===== config.mk =====
export PLATFORM = asap7
export DESIGN_NAME = hazard_ctrl_flat
export DESIGN_NICKNAME = d
export VERILOG_FILES = /design/src/rtl/hazard_pkg.sv /design/src/rtl/hazard_ctrl_if.sv /design/src/rtl/forwarding_unit.sv /design/src/rtl/hazard_ctrl.sv /design/src/flat_wrapper.sv
export SDC_FILE = /design/constraint.sdc
export NUM_CORES = 1
export LEC_CHECK = 0
export BUFFER_PORTS_ARGS = -buffer_cell BUFx3_ASAP7_75t_R
export CAP_MARGIN = 20
export CORE_MARGIN = 1
export CORE_UTILIZATION = 35
export CORNER = BC
export CTS_CLUSTER_DIAMETER = 20
export DETAILED_ROUTE_END_ITERATION = 16
export GPL_TIMING_DRIVEN = 0
export PLACE_DENSITY_LB_ADDON = 0.12
export SYNTH_ARGS = -nofsm -noshare
export SYNTH_HDL_FRONTEND = slang
export SYNTH_HIERARCHICAL = 1
export SYNTH_MINIMUM_KEEP_SIZE = 0
export SYNTH_SLANG_ARGS = --single-unit

===== constraint.sdc =====
# times in ps, capacitances in fF
create_clock -name clk -period 604 [get_ports clk]
set_clock_uncertainty 10 [all_clocks]
set_input_delay 120.8 -clock clk [delete_from_list [all_inputs] [get_ports clk]]
set_output_delay 120.8 -clock clk [all_outputs]
set_load 1 [all_outputs]

===== src/rtl/hazard_pkg.sv =====
// hazard_pkg -- shared types and constants for the pipeline hazard controller (rev 1.0)
`default_nettype none

package hazard_pkg;

  typedef enum logic [1:0] {
    RUN        = 2'd0,
    LOAD_STALL = 2'd1,
    FLUSH      = 2'd2,
    MEM_WAIT   = 2'd3
  } hz_state_e;

  localparam logic [1:0] FWD_NONE   = 2'b00;
  localparam logic [1:0] FWD_MEM_WB = 2'b01;
  localparam logic [1:0] FWD_EX_MEM = 2'b10;

  localparam int FLUSH_CYCLES_DEFAULT = 2;

  // The younger producer (EX/MEM) wins over MEM/WB; x0 never forwards.
  function automatic logic [1:0] fwd_sel(input logic [4:0] src,
                                         input logic       exm_we,
                                         input logic [4:0] exm_rd,
                                         input logic       mwb_we,
                                         input logic [4:0] mwb_rd);
    if (exm_we && (exm_rd != 5'd0) && (exm_rd == src)) return FWD_EX_MEM;
    if (mwb_we && (mwb_rd != 5'd0) && (mwb_rd == src)) return FWD_MEM_WB;
    return FWD_NONE;
  endfunction

endpackage

`default_nettype wire


===== src/rtl/hazard_ctrl_if.sv =====
// hazard_ctrl_if -- pipeline status in, stall/flush/forward controls out (rev 1.0)
`default_nettype none

interface hazard_ctrl_if #(
  parameter int CNT_W = 16
);
  logic [4:0]       ID_rs1, ID_rs2;
  logic             ID_uses_rs1, ID_uses_rs2;
  logic [4:0]       EX_rs1, EX_rs2;
  logic [4:0]       ID_EX_rd;
  logic             ID_EX_memread, ID_EX_regwrite;
  logic [4:0]       EX_MEM_rd;
  logic             EX_MEM_regwrite, EX_MEM_flush;
  logic [4:0]       MEM_WB_rd;
  logic             MEM_WB_regwrite;
  logic             mem_busy;

  logic             pc_stall, IF_ID_stall, ID_EX_stall, EX_MEM_stall;
  logic             ID_EX_bubble;
  logic             IF_ID_flush, ID_EX_flush;
  logic [1:0]       fwd_a, fwd_b;
  logic [CNT_W-1:0] stall_count, flush_count;

  modport master (
    output ID_rs1, ID_rs2, ID_uses_rs1, ID_uses_rs2, EX_rs1, EX_rs2,
           ID_EX_rd, ID_EX_memread, ID_EX_regwrite,
           EX_MEM_rd, EX_MEM_regwrite, EX_MEM_flush,
           MEM_WB_rd, MEM_WB_regwrite, mem_busy,
    input  pc_stall, IF_ID_stall, ID_EX_stall, EX_MEM_stall, ID_EX_bubble,
           IF_ID_flush, ID_EX_flush, fwd_a, fwd_b, stall_count, flush_count
  );

  modport slave (
    input  ID_rs1, ID_rs2, ID_uses_rs1, ID_uses_rs2, EX_rs1, EX_rs2,
           ID_EX_rd, ID_EX_memread, ID_EX_regwrite,
           EX_MEM_rd, EX_MEM_regwrite, EX_MEM_flush,
           MEM_WB_rd, MEM_WB_regwrite, mem_busy,
    output pc_stall, IF_ID_stall, ID_EX_stall, EX_MEM_stall, ID_EX_bubble,
           IF_ID_flush, ID_EX_flush, fwd_a, fwd_b, stall_count, flush_count
  );
endinterface

`default_nettype wire


===== src/rtl/forwarding_unit.sv =====
// forwarding_unit -- combinational operand bypass select for both execute sources (rev 1.0)
`default_nettype none

module forwarding_unit
  import hazard_pkg::*;
(
  input  logic [4:0] ex_rs1_i,
  input  logic [4:0] ex_rs2_i,
  input  logic       ex_mem_we_i,
  input  logic [4:0] ex_mem_rd_i,
  input  logic       mem_wb_we_i,
  input  logic [4:0] mem_wb_rd_i,
  output logic [1:0] fwd_a_o,
  output logic [1:0] fwd_b_o
);

  assign fwd_a_o = fwd_sel(ex_rs1_i, ex_mem_we_i, ex_mem_rd_i, mem_wb_we_i, mem_wb_rd_i);
  assign fwd_b_o = fwd_sel(ex_rs2_i, ex_mem_we_i, ex_mem_rd_i, mem_wb_we_i, mem_wb_rd_i);

endmodule

`default_nettype wire


===== src/rtl/hazard_ctrl.sv =====
// hazard_ctrl -- load-use / memory-wait stall, mispredict flush FSM, forwarding and perf counters (rev 1.0)
`default_nettype none

module hazard_ctrl
  import hazard_pkg::*;
#(
  parameter int FLUSH_CYCLES = FLUSH_CYCLES_DEFAULT,
  parameter int CNT_W        = 16
) (
  input  logic         clk,
  input  logic         reset,
  hazard_ctrl_if.slave bus
);

  localparam logic [2:0] FLUSH_LOAD = 3'(FLUSH_CYCLES - 1);

  hz_state_e        state_q, state_d;
  logic [2:0]       fcnt_q, fcnt_d;
  logic [CNT_W-1:0] stall_q, flush_q;
  logic             lu;
  logic             run_eval;
  logic             lu_en;

  forwarding_unit u_fwd (
    .ex_rs1_i    (bus.EX_rs1),
    .ex_rs2_i    (bus.EX_rs2),
    .ex_mem_we_i (bus.EX_MEM_regwrite),
    .ex_mem_rd_i (bus.EX_MEM_rd),
    .mem_wb_we_i (bus.MEM_WB_regwrite),
    .mem_wb_rd_i (bus.MEM_WB_rd),
    .fwd_a_o     (bus.fwd_a),
    .fwd_b_o     (bus.fwd_b)
  );

  assign lu = bus.ID_EX_memread && (bus.ID_EX_rd != 5'd0) &&
              ((bus.ID_uses_rs1 && (bus.ID_rs1 == bus.ID_EX_rd)) ||
               (bus.ID_uses_rs2 && (bus.ID_rs2 == bus.ID_EX_rd)));

  always_comb begin
    state_d          = state_q;
    fcnt_d           = fcnt_q;
    run_eval         = 1'b0;
    lu_en            = 1'b1;
    bus.pc_stall     = 1'b0;
    bus.IF_ID_stall  = 1'b0;
    bus.ID_EX_stall  = 1'b0;
    bus.EX_MEM_stall = 1'b0;
    bus.ID_EX_bubble = 1'b0;
    bus.IF_ID_flush  = 1'b0;
    bus.ID_EX_flush  = 1'b0;

    case (state_q)
      FLUSH: begin
        bus.IF_ID_flush = 1'b1;
        bus.ID_EX_flush = 1'b1;
        if (fcnt_q <= 3'd1) begin
          fcnt_d  = 3'd0;
          state_d = RUN;
        end else begin
          fcnt_d = fcnt_q - 3'd1;
        end
      end
      MEM_WAIT: begin
        if (bus.mem_busy) begin
          bus.pc_stall     = 1'b1;
          bus.IF_ID_stall  = 1'b1;
          bus.ID_EX_stall  = 1'b1;
          bus.EX_MEM_stall = 1'b1;
        end else begin
          run_eval = 1'b1;
        end
      end
      LOAD_STALL: begin
        // The load that caused the bubble has moved on; do not bubble again.
        run_eval = 1'b1;
        lu_en    = 1'b0;
      end
      default: run_eval = 1'b1;
    endcase

    if (run_eval) begin
      state_d = RUN;
      if (bus.EX_MEM_flush) begin
        bus.IF_ID_flush = 1'b1;
        bus.ID_EX_flush = 1'b1;
        fcnt_d          = FLUSH_LOAD;
        state_d         = (FLUSH_CYCLES > 1) ? FLUSH : RUN;
      end else if (bus.mem_busy) begin
        bus.pc_stall     = 1'b1;
        bus.IF_ID_stall  = 1'b1;
        bus.ID_EX_stall  = 1'b1;
        bus.EX_MEM_stall = 1'b1;
        state_d          = MEM_WAIT;
      end else if (lu && lu_en) begin
        bus.pc_stall     = 1'b1;
        bus.IF_ID_stall  = 1'b1;
        bus.ID_EX_bubble = 1'b1;
        state_d          = LOAD_STALL;
      end
    end
  end

  always_ff @(posedge clk) begin
    if (reset) begin
      state_q <= RUN;
      fcnt_q  <= 3'd0;
      stall_q <= '0;
      flush_q <= '0;
    end else begin
      state_q <= state_d;
      fcnt_q  <= fcnt_d;
      if (bus.pc_stall && (stall_q != '1)) stall_q <= stall_q + 1'b1;
      if (bus.IF_ID_flush && (flush_q != '1)) flush_q <= flush_q + 1'b1;
    end
  end

  assign bus.stall_count = stall_q;
  assign bus.flush_count = flush_q;

  a_stall_flush_excl : assert property (@(posedge clk) disable iff (reset)
    !((bus.pc_stall || bus.IF_ID_stall || bus.ID_EX_stall || bus.EX_MEM_stall || bus.ID_EX_bubble) &&
      (bus.IF_ID_flush || bus.ID_EX_flush)));

endmodule

`default_nettype wire

===== src/flat_wrapper.sv =====
// flat-port wrapper written by rule: the top's interface ports become plain ports
module hazard_ctrl_flat import hazard_pkg::*;
#(
  parameter int FLUSH_CYCLES = FLUSH_CYCLES_DEFAULT,
  parameter int CNT_W        = 16
)
  (clk, reset, bus_ID_rs1, bus_ID_rs2, bus_ID_uses_rs1, bus_ID_uses_rs2, bus_EX_rs1, bus_EX_rs2, bus_ID_EX_rd, bus_ID_EX_memread, bus_ID_EX_regwrite, bus_EX_MEM_rd, bus_EX_MEM_regwrite, bus_EX_MEM_flush, bus_MEM_WB_rd, bus_MEM_WB_regwrite, bus_mem_busy, bus_pc_stall, bus_IF_ID_stall, bus_ID_EX_stall, bus_EX_MEM_stall, bus_ID_EX_bubble, bus_IF_ID_flush, bus_ID_EX_flush, bus_fwd_a, bus_fwd_b, bus_stall_count, bus_flush_count);
  hazard_ctrl_if #(.CNT_W(CNT_W)) bus_i ();
  input  logic clk;
  input  logic reset;
  input wire logic [$bits(bus_i.ID_rs1)-1:0] bus_ID_rs1;
  input wire logic [$bits(bus_i.ID_rs2)-1:0] bus_ID_rs2;
  input wire logic [$bits(bus_i.ID_uses_rs1)-1:0] bus_ID_uses_rs1;
  input wire logic [$bits(bus_i.ID_uses_rs2)-1:0] bus_ID_uses_rs2;
  input wire logic [$bits(bus_i.EX_rs1)-1:0] bus_EX_rs1;
  input wire logic [$bits(bus_i.EX_rs2)-1:0] bus_EX_rs2;
  input wire logic [$bits(bus_i.ID_EX_rd)-1:0] bus_ID_EX_rd;
  input wire logic [$bits(bus_i.ID_EX_memread)-1:0] bus_ID_EX_memread;
  input wire logic [$bits(bus_i.ID_EX_regwrite)-1:0] bus_ID_EX_regwrite;
  input wire logic [$bits(bus_i.EX_MEM_rd)-1:0] bus_EX_MEM_rd;
  input wire logic [$bits(bus_i.EX_MEM_regwrite)-1:0] bus_EX_MEM_regwrite;
  input wire logic [$bits(bus_i.EX_MEM_flush)-1:0] bus_EX_MEM_flush;
  input wire logic [$bits(bus_i.MEM_WB_rd)-1:0] bus_MEM_WB_rd;
  input wire logic [$bits(bus_i.MEM_WB_regwrite)-1:0] bus_MEM_WB_regwrite;
  input wire logic [$bits(bus_i.mem_busy)-1:0] bus_mem_busy;
  output wire logic [$bits(bus_i.pc_stall)-1:0] bus_pc_stall;
  output wire logic [$bits(bus_i.IF_ID_stall)-1:0] bus_IF_ID_stall;
  output wire logic [$bits(bus_i.ID_EX_stall)-1:0] bus_ID_EX_stall;
  output wire logic [$bits(bus_i.EX_MEM_stall)-1:0] bus_EX_MEM_stall;
  output wire logic [$bits(bus_i.ID_EX_bubble)-1:0] bus_ID_EX_bubble;
  output wire logic [$bits(bus_i.IF_ID_flush)-1:0] bus_IF_ID_flush;
  output wire logic [$bits(bus_i.ID_EX_flush)-1:0] bus_ID_EX_flush;
  output wire logic [$bits(bus_i.fwd_a)-1:0] bus_fwd_a;
  output wire logic [$bits(bus_i.fwd_b)-1:0] bus_fwd_b;
  output wire logic [$bits(bus_i.stall_count)-1:0] bus_stall_count;
  output wire logic [$bits(bus_i.flush_count)-1:0] bus_flush_count;
  assign bus_i.ID_rs1 = bus_ID_rs1;
  assign bus_i.ID_rs2 = bus_ID_rs2;
  assign bus_i.ID_uses_rs1 = bus_ID_uses_rs1;
  assign bus_i.ID_uses_rs2 = bus_ID_uses_rs2;
  assign bus_i.EX_rs1 = bus_EX_rs1;
  assign bus_i.EX_rs2 = bus_EX_rs2;
  assign bus_i.ID_EX_rd = bus_ID_EX_rd;
  assign bus_i.ID_EX_memread = bus_ID_EX_memread;
  assign bus_i.ID_EX_regwrite = bus_ID_EX_regwrite;
  assign bus_i.EX_MEM_rd = bus_EX_MEM_rd;
  assign bus_i.EX_MEM_regwrite = bus_EX_MEM_regwrite;
  assign bus_i.EX_MEM_flush = bus_EX_MEM_flush;
  assign bus_i.MEM_WB_rd = bus_MEM_WB_rd;
  assign bus_i.MEM_WB_regwrite = bus_MEM_WB_regwrite;
  assign bus_i.mem_busy = bus_mem_busy;
  assign bus_pc_stall = bus_i.pc_stall;
  assign bus_IF_ID_stall = bus_i.IF_ID_stall;
  assign bus_ID_EX_stall = bus_i.ID_EX_stall;
  assign bus_EX_MEM_stall = bus_i.EX_MEM_stall;
  assign bus_ID_EX_bubble = bus_i.ID_EX_bubble;
  assign bus_IF_ID_flush = bus_i.IF_ID_flush;
  assign bus_ID_EX_flush = bus_i.ID_EX_flush;
  assign bus_fwd_a = bus_i.fwd_a;
  assign bus_fwd_b = bus_i.fwd_b;
  assign bus_stall_count = bus_i.stall_count;
  assign bus_flush_count = bus_i.flush_count;
  hazard_ctrl #(.FLUSH_CYCLES(FLUSH_CYCLES), .CNT_W(CNT_W)) u_core (.clk(clk), .reset(reset), .bus(bus_i));
endmodule

==> results.yml, run 1 <==
outcome:
  status: "finished clean"
cts:
  root_buffer: "BUFx2"
  cts_resized: 0
  path_clk_slew_ps: 28
  htreeDepth: 2
  cts.path.max_buffers: 2
  cts_post_setup_buffers_inserted: 0
  ctsHoldBuffers: 0
  clk_latency_ps: 40
  cts_tree: "built"
  cts_made_buffers: 5
  cts_sinks: 37
timing:
  relSlewSlack_pct: 80.1
  finalCritPeriodShare_pct: 65.0
  hold_slack_ps: 28.8
  drv_slew: 0
  min_period_ps: 393
  fmax_ghz: 2.55
  worstMarginPinSlew_ps: 63.5
  hold_viol: 0
  tns_ps: 0
  rsz0062_at_grt: "no"
  setup_viol: 0
worst_setup_path:
  cp_common_cell: "BUFx3"
  setup.worst_path.start: "bus_ID_EX_rd[4]"
  slowest_stage: "AO32x1"
  r2r_cells: 8
  worstPathCellList: "BUFx3 -> XNOR2x2 -> AND4x1 -> AO32x1 -> AOI21x1 -> INVx1 -> BUFx2 -> BUFx3"
  r2r-start: "u_core/bus.stall_count[0]"
  path_depth: 8
  setup.reg_to_reg.worst_slack_ps: 343
  crit_fanout: 5
  critPathCaptureType: "primary output"
  arrival_ps: 262
  cp.required_ps: 473
  cp_top_family: "buffers and inverters"
  path_class: "primary input to primary output"
  timing.rr.end: "u_core/bus.stall_count[10]"
  critPathBufInv: 4
  slowest_delay_ps: 26
  cp-start-kind: "primary input"
floorplan:
  dieArea_um2: 147
  ios: 88
  rows: 37
  die_y_um: 12.1
  initial_utilization_pct: 35.7
  core_area_um2: 101
  die_width_um: 12.1
route:
  drtIter0Drc: 47
  drt.antenna.violating_nets: 0
  dr.pass1.iters: 3
  vias_per_cell: 5.84
  post-route-drc-count: 0
  routed_wl_um: 703
  vias: 2622
  routedWlPerCell_um: 1.57
place:
  routabilityCongestion: 0.507
  port-buffer-count: 85
  postPlaceCellArea_um2: 45.6
  dp_hpwl_um: 598
hold_path:
  min_path_type: "flip-flop to flip-flop"
  worstHoldEndpoint: "u_core/bus.stall_count[15]"
  holdPathStages: 1
  hold_start: "u_core/bus.stall_count[15]"
yosys:
  syn_nets: 327
  yosysSeqAreaShare_pct: 30.0
  synth_area_um2: 36.0
  avgSynthCellArea_um2: 0.128
  synthFlopType: "DFFHQNx1"
  yosysWarnings: 34
  ys_ff_latch: 37
  synthArstFlopShare_pct: 0
  synth_cells: 282
  synth_cell_types: 35
finish:
  drive_gt1_share_pct: 51.5
  final_area_um2: 46.2
  diodes: 0
  area_delta_synth_final_pct: 28.4
  multi_input_area_um2: 22.0
  nFillCells: 557
  nets: 419
  seqCellArea_um2: 10.8
grt:
  grt_remaining_overflow: 0
  grt_max_degree: 14
  grt_pass1_vias: 2735
  grt_pass1_wl_um: 1210
  track_usage_pct: 6.13
power_and_ir_drop:
  pwr-share-clk_pct: 25.2
  cellPowerDensity_mw_per_mm2: 4380
  p_leak_nw: 31.8
  internal_power_mw: 0.142
  p_sw_share_pct: 29.6
  power.share.combinational_pct: 26.6
  pwr-share-seq_pct: 48.2
  p_sw_mw: 0.0599
  vdd_ir_drop_max_uv: 1490
run:
  drv_cap: 0
==> cell usage in the layout (no fill, tap or decap), types with 2 or more instances in the layout <==
master / Yosys / layout
AND4x1: 6 / 6
BUFx2: 8 / 13
NAND2x1: 18 / 18
AND3x2: 12 / 12
NOR2x1: 10 / 10
INVx3: 0 / 2
AOI21x1: 5 / 5
BUFx3: 0 / 85
XOR2x2: 10 / 10
AND3x1: 12 / 12
OR5x1: 5 / 5
INVx1: 43 / 43
BUFx12f: 2 / 2
OR4x2: 4 / 4
AND5x2: 2 / 2
OA21x2: 5 / 5
XNOR2x1: 2 / 2
DFFHQNx1: 37 / 37
NOR3x1: 2 / 2
AO21x1: 18 / 18
OR2x2: 5 / 5
AND2x2: 18 / 18
AOI211x1: 3 / 3
OA211x2: 2 / 2
OR4x1: 4 / 4
AND5x1: 2 / 2
XNOR2x2: 28 / 28
OAI21x1: 6 / 6
OR3x1: 4 / 4
AOI221x1: 2 / 2
==> cells in the mapped netlist, drive strengths merged, types with 4 or more instances <==
library cell / n / share of area, %
AND2: 18 / 4.4
AND3: 24 / 6.3
OA21: 5 / 1.4
AND5: 4 / 2.3
XOR2: 10 / 4.5
OR5: 6 / 2.0
DFFHQN: 37 / 30
INV: 43 / 5.2
OR4: 8 / 2.4
BUF: 11 / 3.5
OAI21: 6 / 1.9
AND4: 7 / 2.0
XNOR2: 30 / 13
AOI21: 5 / 1.6
NOR2: 10 / 2.4
OR2: 5 / 1.2
AO21: 18 / 4.4
OR3: 5 / 1.3
NAND2: 18 / 4.4
==> layout make-up <==
cell class | instances | share of cell area (%)
Clock buffer | 5 | 0.789
Sequential cell | 37 | 23.4
Clock inverter | 3 | 0.568
Buffer | 11 | 2.71
Timing Repair Buffer | 85 | 16.1
Inverter | 43 | 4.07
Tap cell | 74 | 4.67
Multi-Input combinational cell | 191 | 47.7
==> worst register-to-register path: cells and delay by family (launching register included) <==
kind / cells / stage delay, ps
buffers and inverters: 2 / 35
AND/OR/NAND/NOR: 4 / 119
AO/OA/AOI/OAI: 2 / 37
flip-flops: 1 / 51
==> worst max path at each step <==
| stage | slack [ps] | endpoint |
|---|---|---|
| 2_1_floorplan | 244 | bus_pc_stall |
| 3_3_place_gp | 211 | bus_pc_stall |
| 3_5_place_dp | 211 | bus_pc_stall |
| 4_1_cts | 210 | bus_pc_stall |
| 5_1_grt | 204 | bus_pc_stall |
| 6_report | 211 | bus_pc_stall |
==> flip-flops by register name, summed over array words and instances (netlist names) <==
register / flops
u_core/bus.flush_count: 16
u_core/bus.stall_count: 16
u_core/fcnt_q: 3
u_core/state_q: 2
==> per-layer routing <==
metal | up-vias | track usage, % | wire length [um]
M4 | 48 | 3.33 | 72
M1 | 1122 | - | -
M2 | 1324 | 12.6 | 279
M5 | 0 | 2.95 | 46
M7 | - | 0 | 0
M3 | 128 | 11.4 | 304
M6 | 0 | 0 | 0
==> power groups by stage <==
stage	clock, mW	sequential [mW]	combinational (mW)
after floorplan	0	0.101	0.0357
final	0.0509	0.0974	0.0538
after CTS	0.0525	0.0974	0.0543
after global routing	0.0552	0.0977	0.0562
after global placement	0	0.101	0.0540
after detailed placement	0	0.101	0.0542
==> cell families (layout without fill, tap and decap cells) <==
| kind of cell | Yosys count | in the layout | share of synthesized area (%) |
|---|---|---|---|
| AOI/OAI and AO/OA | 44 | 44 | 13.7 |
| xor gates and xnor gates | 40 | 40 | 17.9 |
| buffers and inverters | 54 | 147 | 8.72 |
| DFF | 37 | 37 | 30.0 |
| and+or+nand+nor | 107 | 107 | 29.7 |
==> per-stage QoR <==
step	instances	setup slack [ps]	util, %	power (mW)
final	449	211	45.8	0.202
after global routing	449	204	45.8	0.209
after CTS	449	210	45.8	0.204
after detailed placement	441	211	45.2	0.155
after global placement	441	211	45.2	0.155
after floorplan	282	244	-	0.136
Power figures use the tool's default switching activity.
==> run 2, diff against run 1 <==
--- a/config.mk
+++ b/config.mk
@@ -5,6 +5,7 @@
 export SDC_FILE = /design/constraint.sdc
 export NUM_CORES = 1
 export LEC_CHECK = 0
+export ABC_AREA = 1
 export BUFFER_PORTS_ARGS = -buffer_cell BUFx3_ASAP7_75t_R
 export CAP_MARGIN = 20
 export CORE_MARGIN = 1
==> constraint.sdc (replaced) <==
# times in ps, capacitances in fF
create_clock -name clk -period 390 [get_ports clk]
set_clock_uncertainty 10 [all_clocks]
set_input_delay 78 -clock clk [delete_from_list [all_inputs] [get_ports clk]]
set_output_delay 78 -clock clk [all_outputs]
set_load 1 [all_outputs]
==> results.yml, run 2 <==
place:
  pre_cts_ws_ps: 82.5
  port-buffer-count: 85
  dp_hpwl_um: 676
  routabilityCongestion: 0.513
  postPlaceCellArea_um2: 53.5
yosys:
  synth_cell_types: 26
  syn_nets: 402
  yosysWarnings: 34
  ys_top_cells_by_count: "56 x INVx1, 41 x NAND2x1, 39 x NOR2x1"
  synthMostInstantiatedCell: "INVx1"
  synthArstFlopShare_pct: 0
  yosysSeqAreaShare_pct: 24.7
  synthFlopType: "DFFHQNx1"
  synth_cells: 357
  synth_area_um2: 43.7
  yosysTopAreaCellShare_pct: 24.7
  avgSynthCellArea_um2: 0.122
  synth.area.top_cells: "DFFHQNx1 25%, NAND2x1 8.2%, NOR2x1 7.8%, XOR2x2 7.0%, AOI21x1 6.7%"
  synth_top_cell_by_area: "DFFHQNx1"
  ys_ff_latch: 37
worst_setup_path:
  timing.rr.end: "u_core/bus.stall_count[12]"
  arrival_ps: 219
  cp-start-kind: "primary input"
  crit_fanout: 4
  critPathCaptureType: "primary output"
  cp.required_ps: 302
  r2r-start: "u_core/bus.stall_count[1]"
  setup.reg_to_reg.worst_slack_ps: 145
  r2r_cells: 9
  path_class: "primary input to primary output"
grt:
  grt_pass1_wl_um: 1350
  grt_remaining_overflow: 0
  grt_max_degree: 14
  grt_pass1_vias: 3046
  track_usage_pct: 5.91
route:
  post-route-drc-count: 0
  drtIter0Drc: 23
  vias: 3022
  dr.pass1.iters: 2
  routedWlPerCell_um: 1.51
  routed_wl_um: 805
  vias_per_cell: 5.68
  drt.antenna.violating_nets: 0
finish:
  final_area_um2: 54.3
  final_common_cell: "BUFx3"
  seqCellArea_um2: 10.8
  diodes: 0
  multi_input_area_um2: 29.0
  area_delta_synth_final_pct: 24.3
  final_cell_mix: "89 x BUFx3, 56 x INVx1, 41 x NAND2x1, 39 x NOR2x1, 37 x DFFHQNx1"
  drive_gt1_share_pct: 40.2
  nets: 494
  nFillCells: 681
  final_util_pct: 44.1
cts:
  cts_tree: "built"
  cts_made_buffers: 5
  cts_sinks: 37
  clk_latency_ps: 43
  htreeDepth: 2
  cts.path.max_buffers: 2
  cts_post_setup_buffers_inserted: 0
  cts_resized: 0
  root_buffer: "BUFx4"
  path_clk_slew_ps: 19
  ctsHoldBuffers: 0
power_and_ir_drop:
  vdd_ir_drop_max_uv: 2090
  cellPowerDensity_mw_per_mm2: 6420
  p_leak_nw: 35.2
hold_path:
  holdPathStages: 1
  worstHoldEndpoint: "u_core/bus.flush_count[6]"
  min_path_type: "flip-flop to flip-flop"
  hold_start: "u_core/bus.flush_count[6]"
floorplan:
  rows: 41
  dieArea_um2: 173
  ios: 88
  die_width_um: 13.2
  die_y_um: 13.2
  core_area_um2: 123
  initial_utilization_pct: 35.4
timing:
  rsz0062_at_grt: "no"
  hold_slack_ps: 26.2
  drv_slew: 0
  fmax_ghz: 3.26
  finalWorstSetupSlack_ps: 83.2
  setup_viol: 0
  finalCritPeriodShare_pct: 78.7
  hold_viol: 0
  worstMarginPinSlew_ps: 79.9
  relSlewSlack_pct: 75.0
  min_period_ps: 307
  tns_ps: 0
run:
  drv_cap: 0
outcome:
  status: "finished clean"
## run 2: worst max-delay path, cell delays in order
cell     delay [ps]
BUFx3            13
INVx1            11
NAND2x1           8
NAND2x1          11
NOR2x1           12
NAND2x1          13
NOR2x1            9
OAI21x1          14
OAI21x1          17
BUFx2            19
BUFx3            12
## run 2: area by class of cell
type	count	share of cell area, %
Buffer	13	1.99
Clock buffer	5	0.941
Clock inverter	3	0.484
Inverter	61	5.05
Multi-Input combinational cell	246	53.5
Sequential cell	37	19.9
Tap cell	82	4.41
Timing Repair Buffer	85	13.7
## run 2: how the worst max path moves through the flow
stage,cells past startpoint,startpoint,to
global placement,11,bus_ID_EX_rd[1],bus_pc_stall
finish,11,bus_ID_EX_rd[0],bus_pc_stall
detailed placement,11,bus_ID_EX_rd[0],bus_pc_stall
floorplan,9,bus_ID_EX_rd[1],bus_pc_stall
CTS,11,bus_ID_EX_rd[0],bus_pc_stall
global route,9,u_core/state_q[0],bus_pc_stall
## run 2: power by group
group | switching, mW | internal, mW | total (mW)
registers | 0.00364 | 0.147 | 0.151
clock network | 0.0566 | 0.0360 | 0.0926
logic | 0.0527 | 0.0519 | 0.105
total | 0.113 | 0.235 | 0.348
## run 2: logic make-up (layout without fill, tap and decap cells)
kind of cell / after synthesis / in the layout / synth area share [%]
AO/OA/AOI/OAI: 67 / 67 / 17.1
XOR/XNOR: 39 / 39 / 14.4
buffers and inverters: 74 / 167 / 8.75
flip-flops: 37 / 37 / 24.7
AND/OR/NAND/NOR: 140 / 140 / 35.0
## run 2: per-layer routing
layer  routed length (um)  vias to the layer above  track usage (%)
M4                     53                       52             2.38
M6                      0                        0                0
M7                      0                        -                0
M5                     40                        0             2.24
M3                    370                      122             11.1
M2                    341                     1567             13.3
M1                      -                     1281                -
## run 2: per-stage QoR
| step | total power [mW] | cells |
|---|---|---|
| 2_1_floorplan | 0.230 | 357 |
| 3_3_place_gp | 0.262 | 524 |
| 3_5_place_dp | 0.262 | 524 |
| 4_1_cts | 0.352 | 532 |
| 5_1_grt | 0.360 | 532 |
| 6_report | 0.348 | 532 |
==> run 3, diff against run 2 <==
==> constraint.sdc (replaced) <==
# times in ps, capacitances in fF
create_clock -name clk -period 260 [get_ports clk]
set_clock_uncertainty 10 [all_clocks]
set_input_delay 52 -clock clk [delete_from_list [all_inputs] [get_ports clk]]
set_output_delay 52 -clock clk [all_outputs]
set_load 1 [all_outputs]
==> results.yml, run 3 (synthesis gave the netlist of run 2 again) <==
grt:
  grt_pass1_vias: 3053
  track_usage_pct: 5.91
  grt_max_degree: 14
  grt_remaining_overflow: 0
  grt_pass1_wl_um: 1360
route:
  route.m3.wl_um: 372
  routed_wl_um: 805
  highest_layer: "M5"
  vias: 3024
  routedWlPerCell_um: 1.51
  drt.antenna.violating_nets: 0
  drtIter0Drc: 18
  vias_per_cell: 5.67
  wl_m4_um: 53
  post-route-drc-count: 0
  dr.pass1.iters: 2
  wl_m2_um: 339
hold_path:
  min_path_type: "primary input to flip-flop"
worst_setup_path:
  setup.worst_path.start: "u_core/state_q[1]"
  setup.reg_to_reg.worst_slack_ps: 16
  cp-endpoint: "bus_IF_ID_stall"
  r2r_cells: 9
  cp-start-kind: "flip-flop"
  timing.rr.end: "u_core/bus.stall_count[12]"
  cp.required_ps: 198
  crit_fanout: 3
  r2r-start: "u_core/bus.stall_count[1]"
  arrival_ps: 188
  critPathCaptureType: "primary output"
  path_class: "flip-flop to primary output"
power_and_ir_drop:
  internal_power_mw: 0.353
  cellPowerDensity_mw_per_mm2: 9620
  p_sw_share_pct: 32.4
  power.share.combinational_pct: 30.2
  p_leak_nw: 35.4
  vdd_ir_drop_max_uv: 3150
  p_total_mw: 0.523
  p_sw_mw: 0.169
  pwr-share-clk_pct: 26.6
  pwr-share-seq_pct: 43.2
cts:
  clk_latency_ps: 43
  path_clk_slew_ps: 19
  htreeDepth: 2
  cts_tree: "built"
  root_buffer: "BUFx4"
  cts.path.max_buffers: 2
  cts_resized: 0
  cts_made_buffers: 5
  cts_sinks: 37
timing:
  relSlewSlack_pct: 75.2
  finalWorstSetupSlack_ps: 10.5
  tns_ps: 0
  worstMarginPinSlew_ps: 79.5
  setup_viol: 0
  min_period_ps: 250
  finalCritPeriodShare_pct: 96.0
  hold_viol: 0
  fmax_ghz: 4.01
  drv_slew: 0
  rsz0062_at_grt: "no"
finish:
  area_delta_synth_final_pct: 24.5
  final_cell_mix: "91 x BUFx3, 56 x INVx1, 41 x NAND2x1, 39 x NOR2x1, 37 x DFFHQNx1"
  layout.cells.non_filler: 533
  final_common_cell: "BUFx3"
  nets: 495
  diodes: 0
  drive_gt1_share_pct: 40.4
  final_area_um2: 54.4
  nFillCells: 683
place:
  routabilityCongestion: 0.513
  pre_cts_ws_ps: -4.96
  dp_cells: 524
  postPlaceCellArea_um2: 53.5
  port-buffer-count: 85
  dp_hpwl_um: 676
floorplan:
  die_y_um: 13.2
  initial_utilization_pct: 35.4
  rows: 41
  ios: 88
  dieArea_um2: 173
  die_width_um: 13.2
  core_area_um2: 123
run:
  drv_cap: 0
outcome:
  status: "finished clean"
run 3: area by class of cell:
class	instances	area [um2]	share of cell area, %
clock inverters	3	0.262	0.483
inverters	61	2.74	5.04
clock buffers	5	0.510	0.939
flip-flops and latches	37	10.8	19.8
well taps	82	2.39	4.40
repair buffers	88	7.70	14.2
plain buffers	11	0.919	1.69
multi-input cells	246	29.0	53.4
run 3: timing repair:
item / 4_1_cts / 5_1_grt
setup endpoints to repair: 2 / 2
setup buffers: 3 / 0
hold buffers: 0 / 0
run 3: worst min-delay path by stage:
stage                                          from                        end  depth (start not counted)
after global placement    u_core/bus.flush_count[6]  u_core/bus.flush_count[6]                          1
after CTS                                     reset  u_core/bus.flush_count[9]                          3
after detailed placement  u_core/bus.flush_count[6]  u_core/bus.flush_count[6]                          1
final                                         reset  u_core/bus.flush_count[9]                          3
after global routing                          reset  u_core/bus.flush_count[9]                          3
after floorplan           u_core/bus.flush_count[6]  u_core/bus.flush_count[6]                          1
run 3: per-layer routing:
metal | GRT usage [%] | up-vias
M6 | 0 | 0
M4 | 2.38 | 52
M5 | 2.24 | 0
M2 | 13.2 | 1566
M3 | 11.2 | 123
M1 | - | 1283
M7 | 0 | -
run 3: stage by stage:
step | hold slack [ps] | utilization [%]
floorplan | 25.1 | -
global placement | 26.2 | 43.4
detailed placement | 26.2 | 43.4
CTS | 17.4 | 44.2
global route | 19.1 | 44.1
finish | 18.8 | 44.1
run 3: power by group through the flow:
| stage | Sequential (mW) | Clock (mW) | Combinational [mW] |
|---|---|---|---|
| final | 0.226 | 0.139 | 0.158 |
| after detailed placement | 0.235 | 0 | 0.158 |
| after global placement | 0.235 | 0 | 0.158 |
| after floorplan | 0.234 | 0 | 0.111 |
| after global routing | 0.226 | 0.149 | 0.166 |
| after CTS | 0.226 | 0.143 | 0.161 |
run 3: worst max-delay path: stages, from the launching register on:
cell and delay (ps):
DFFHQNx1 48, INVx1 14, OAI21x1 8, AO21x1 20, INVx1 10, OAI21x1 12
OAI21x1 16, BUFx3 16
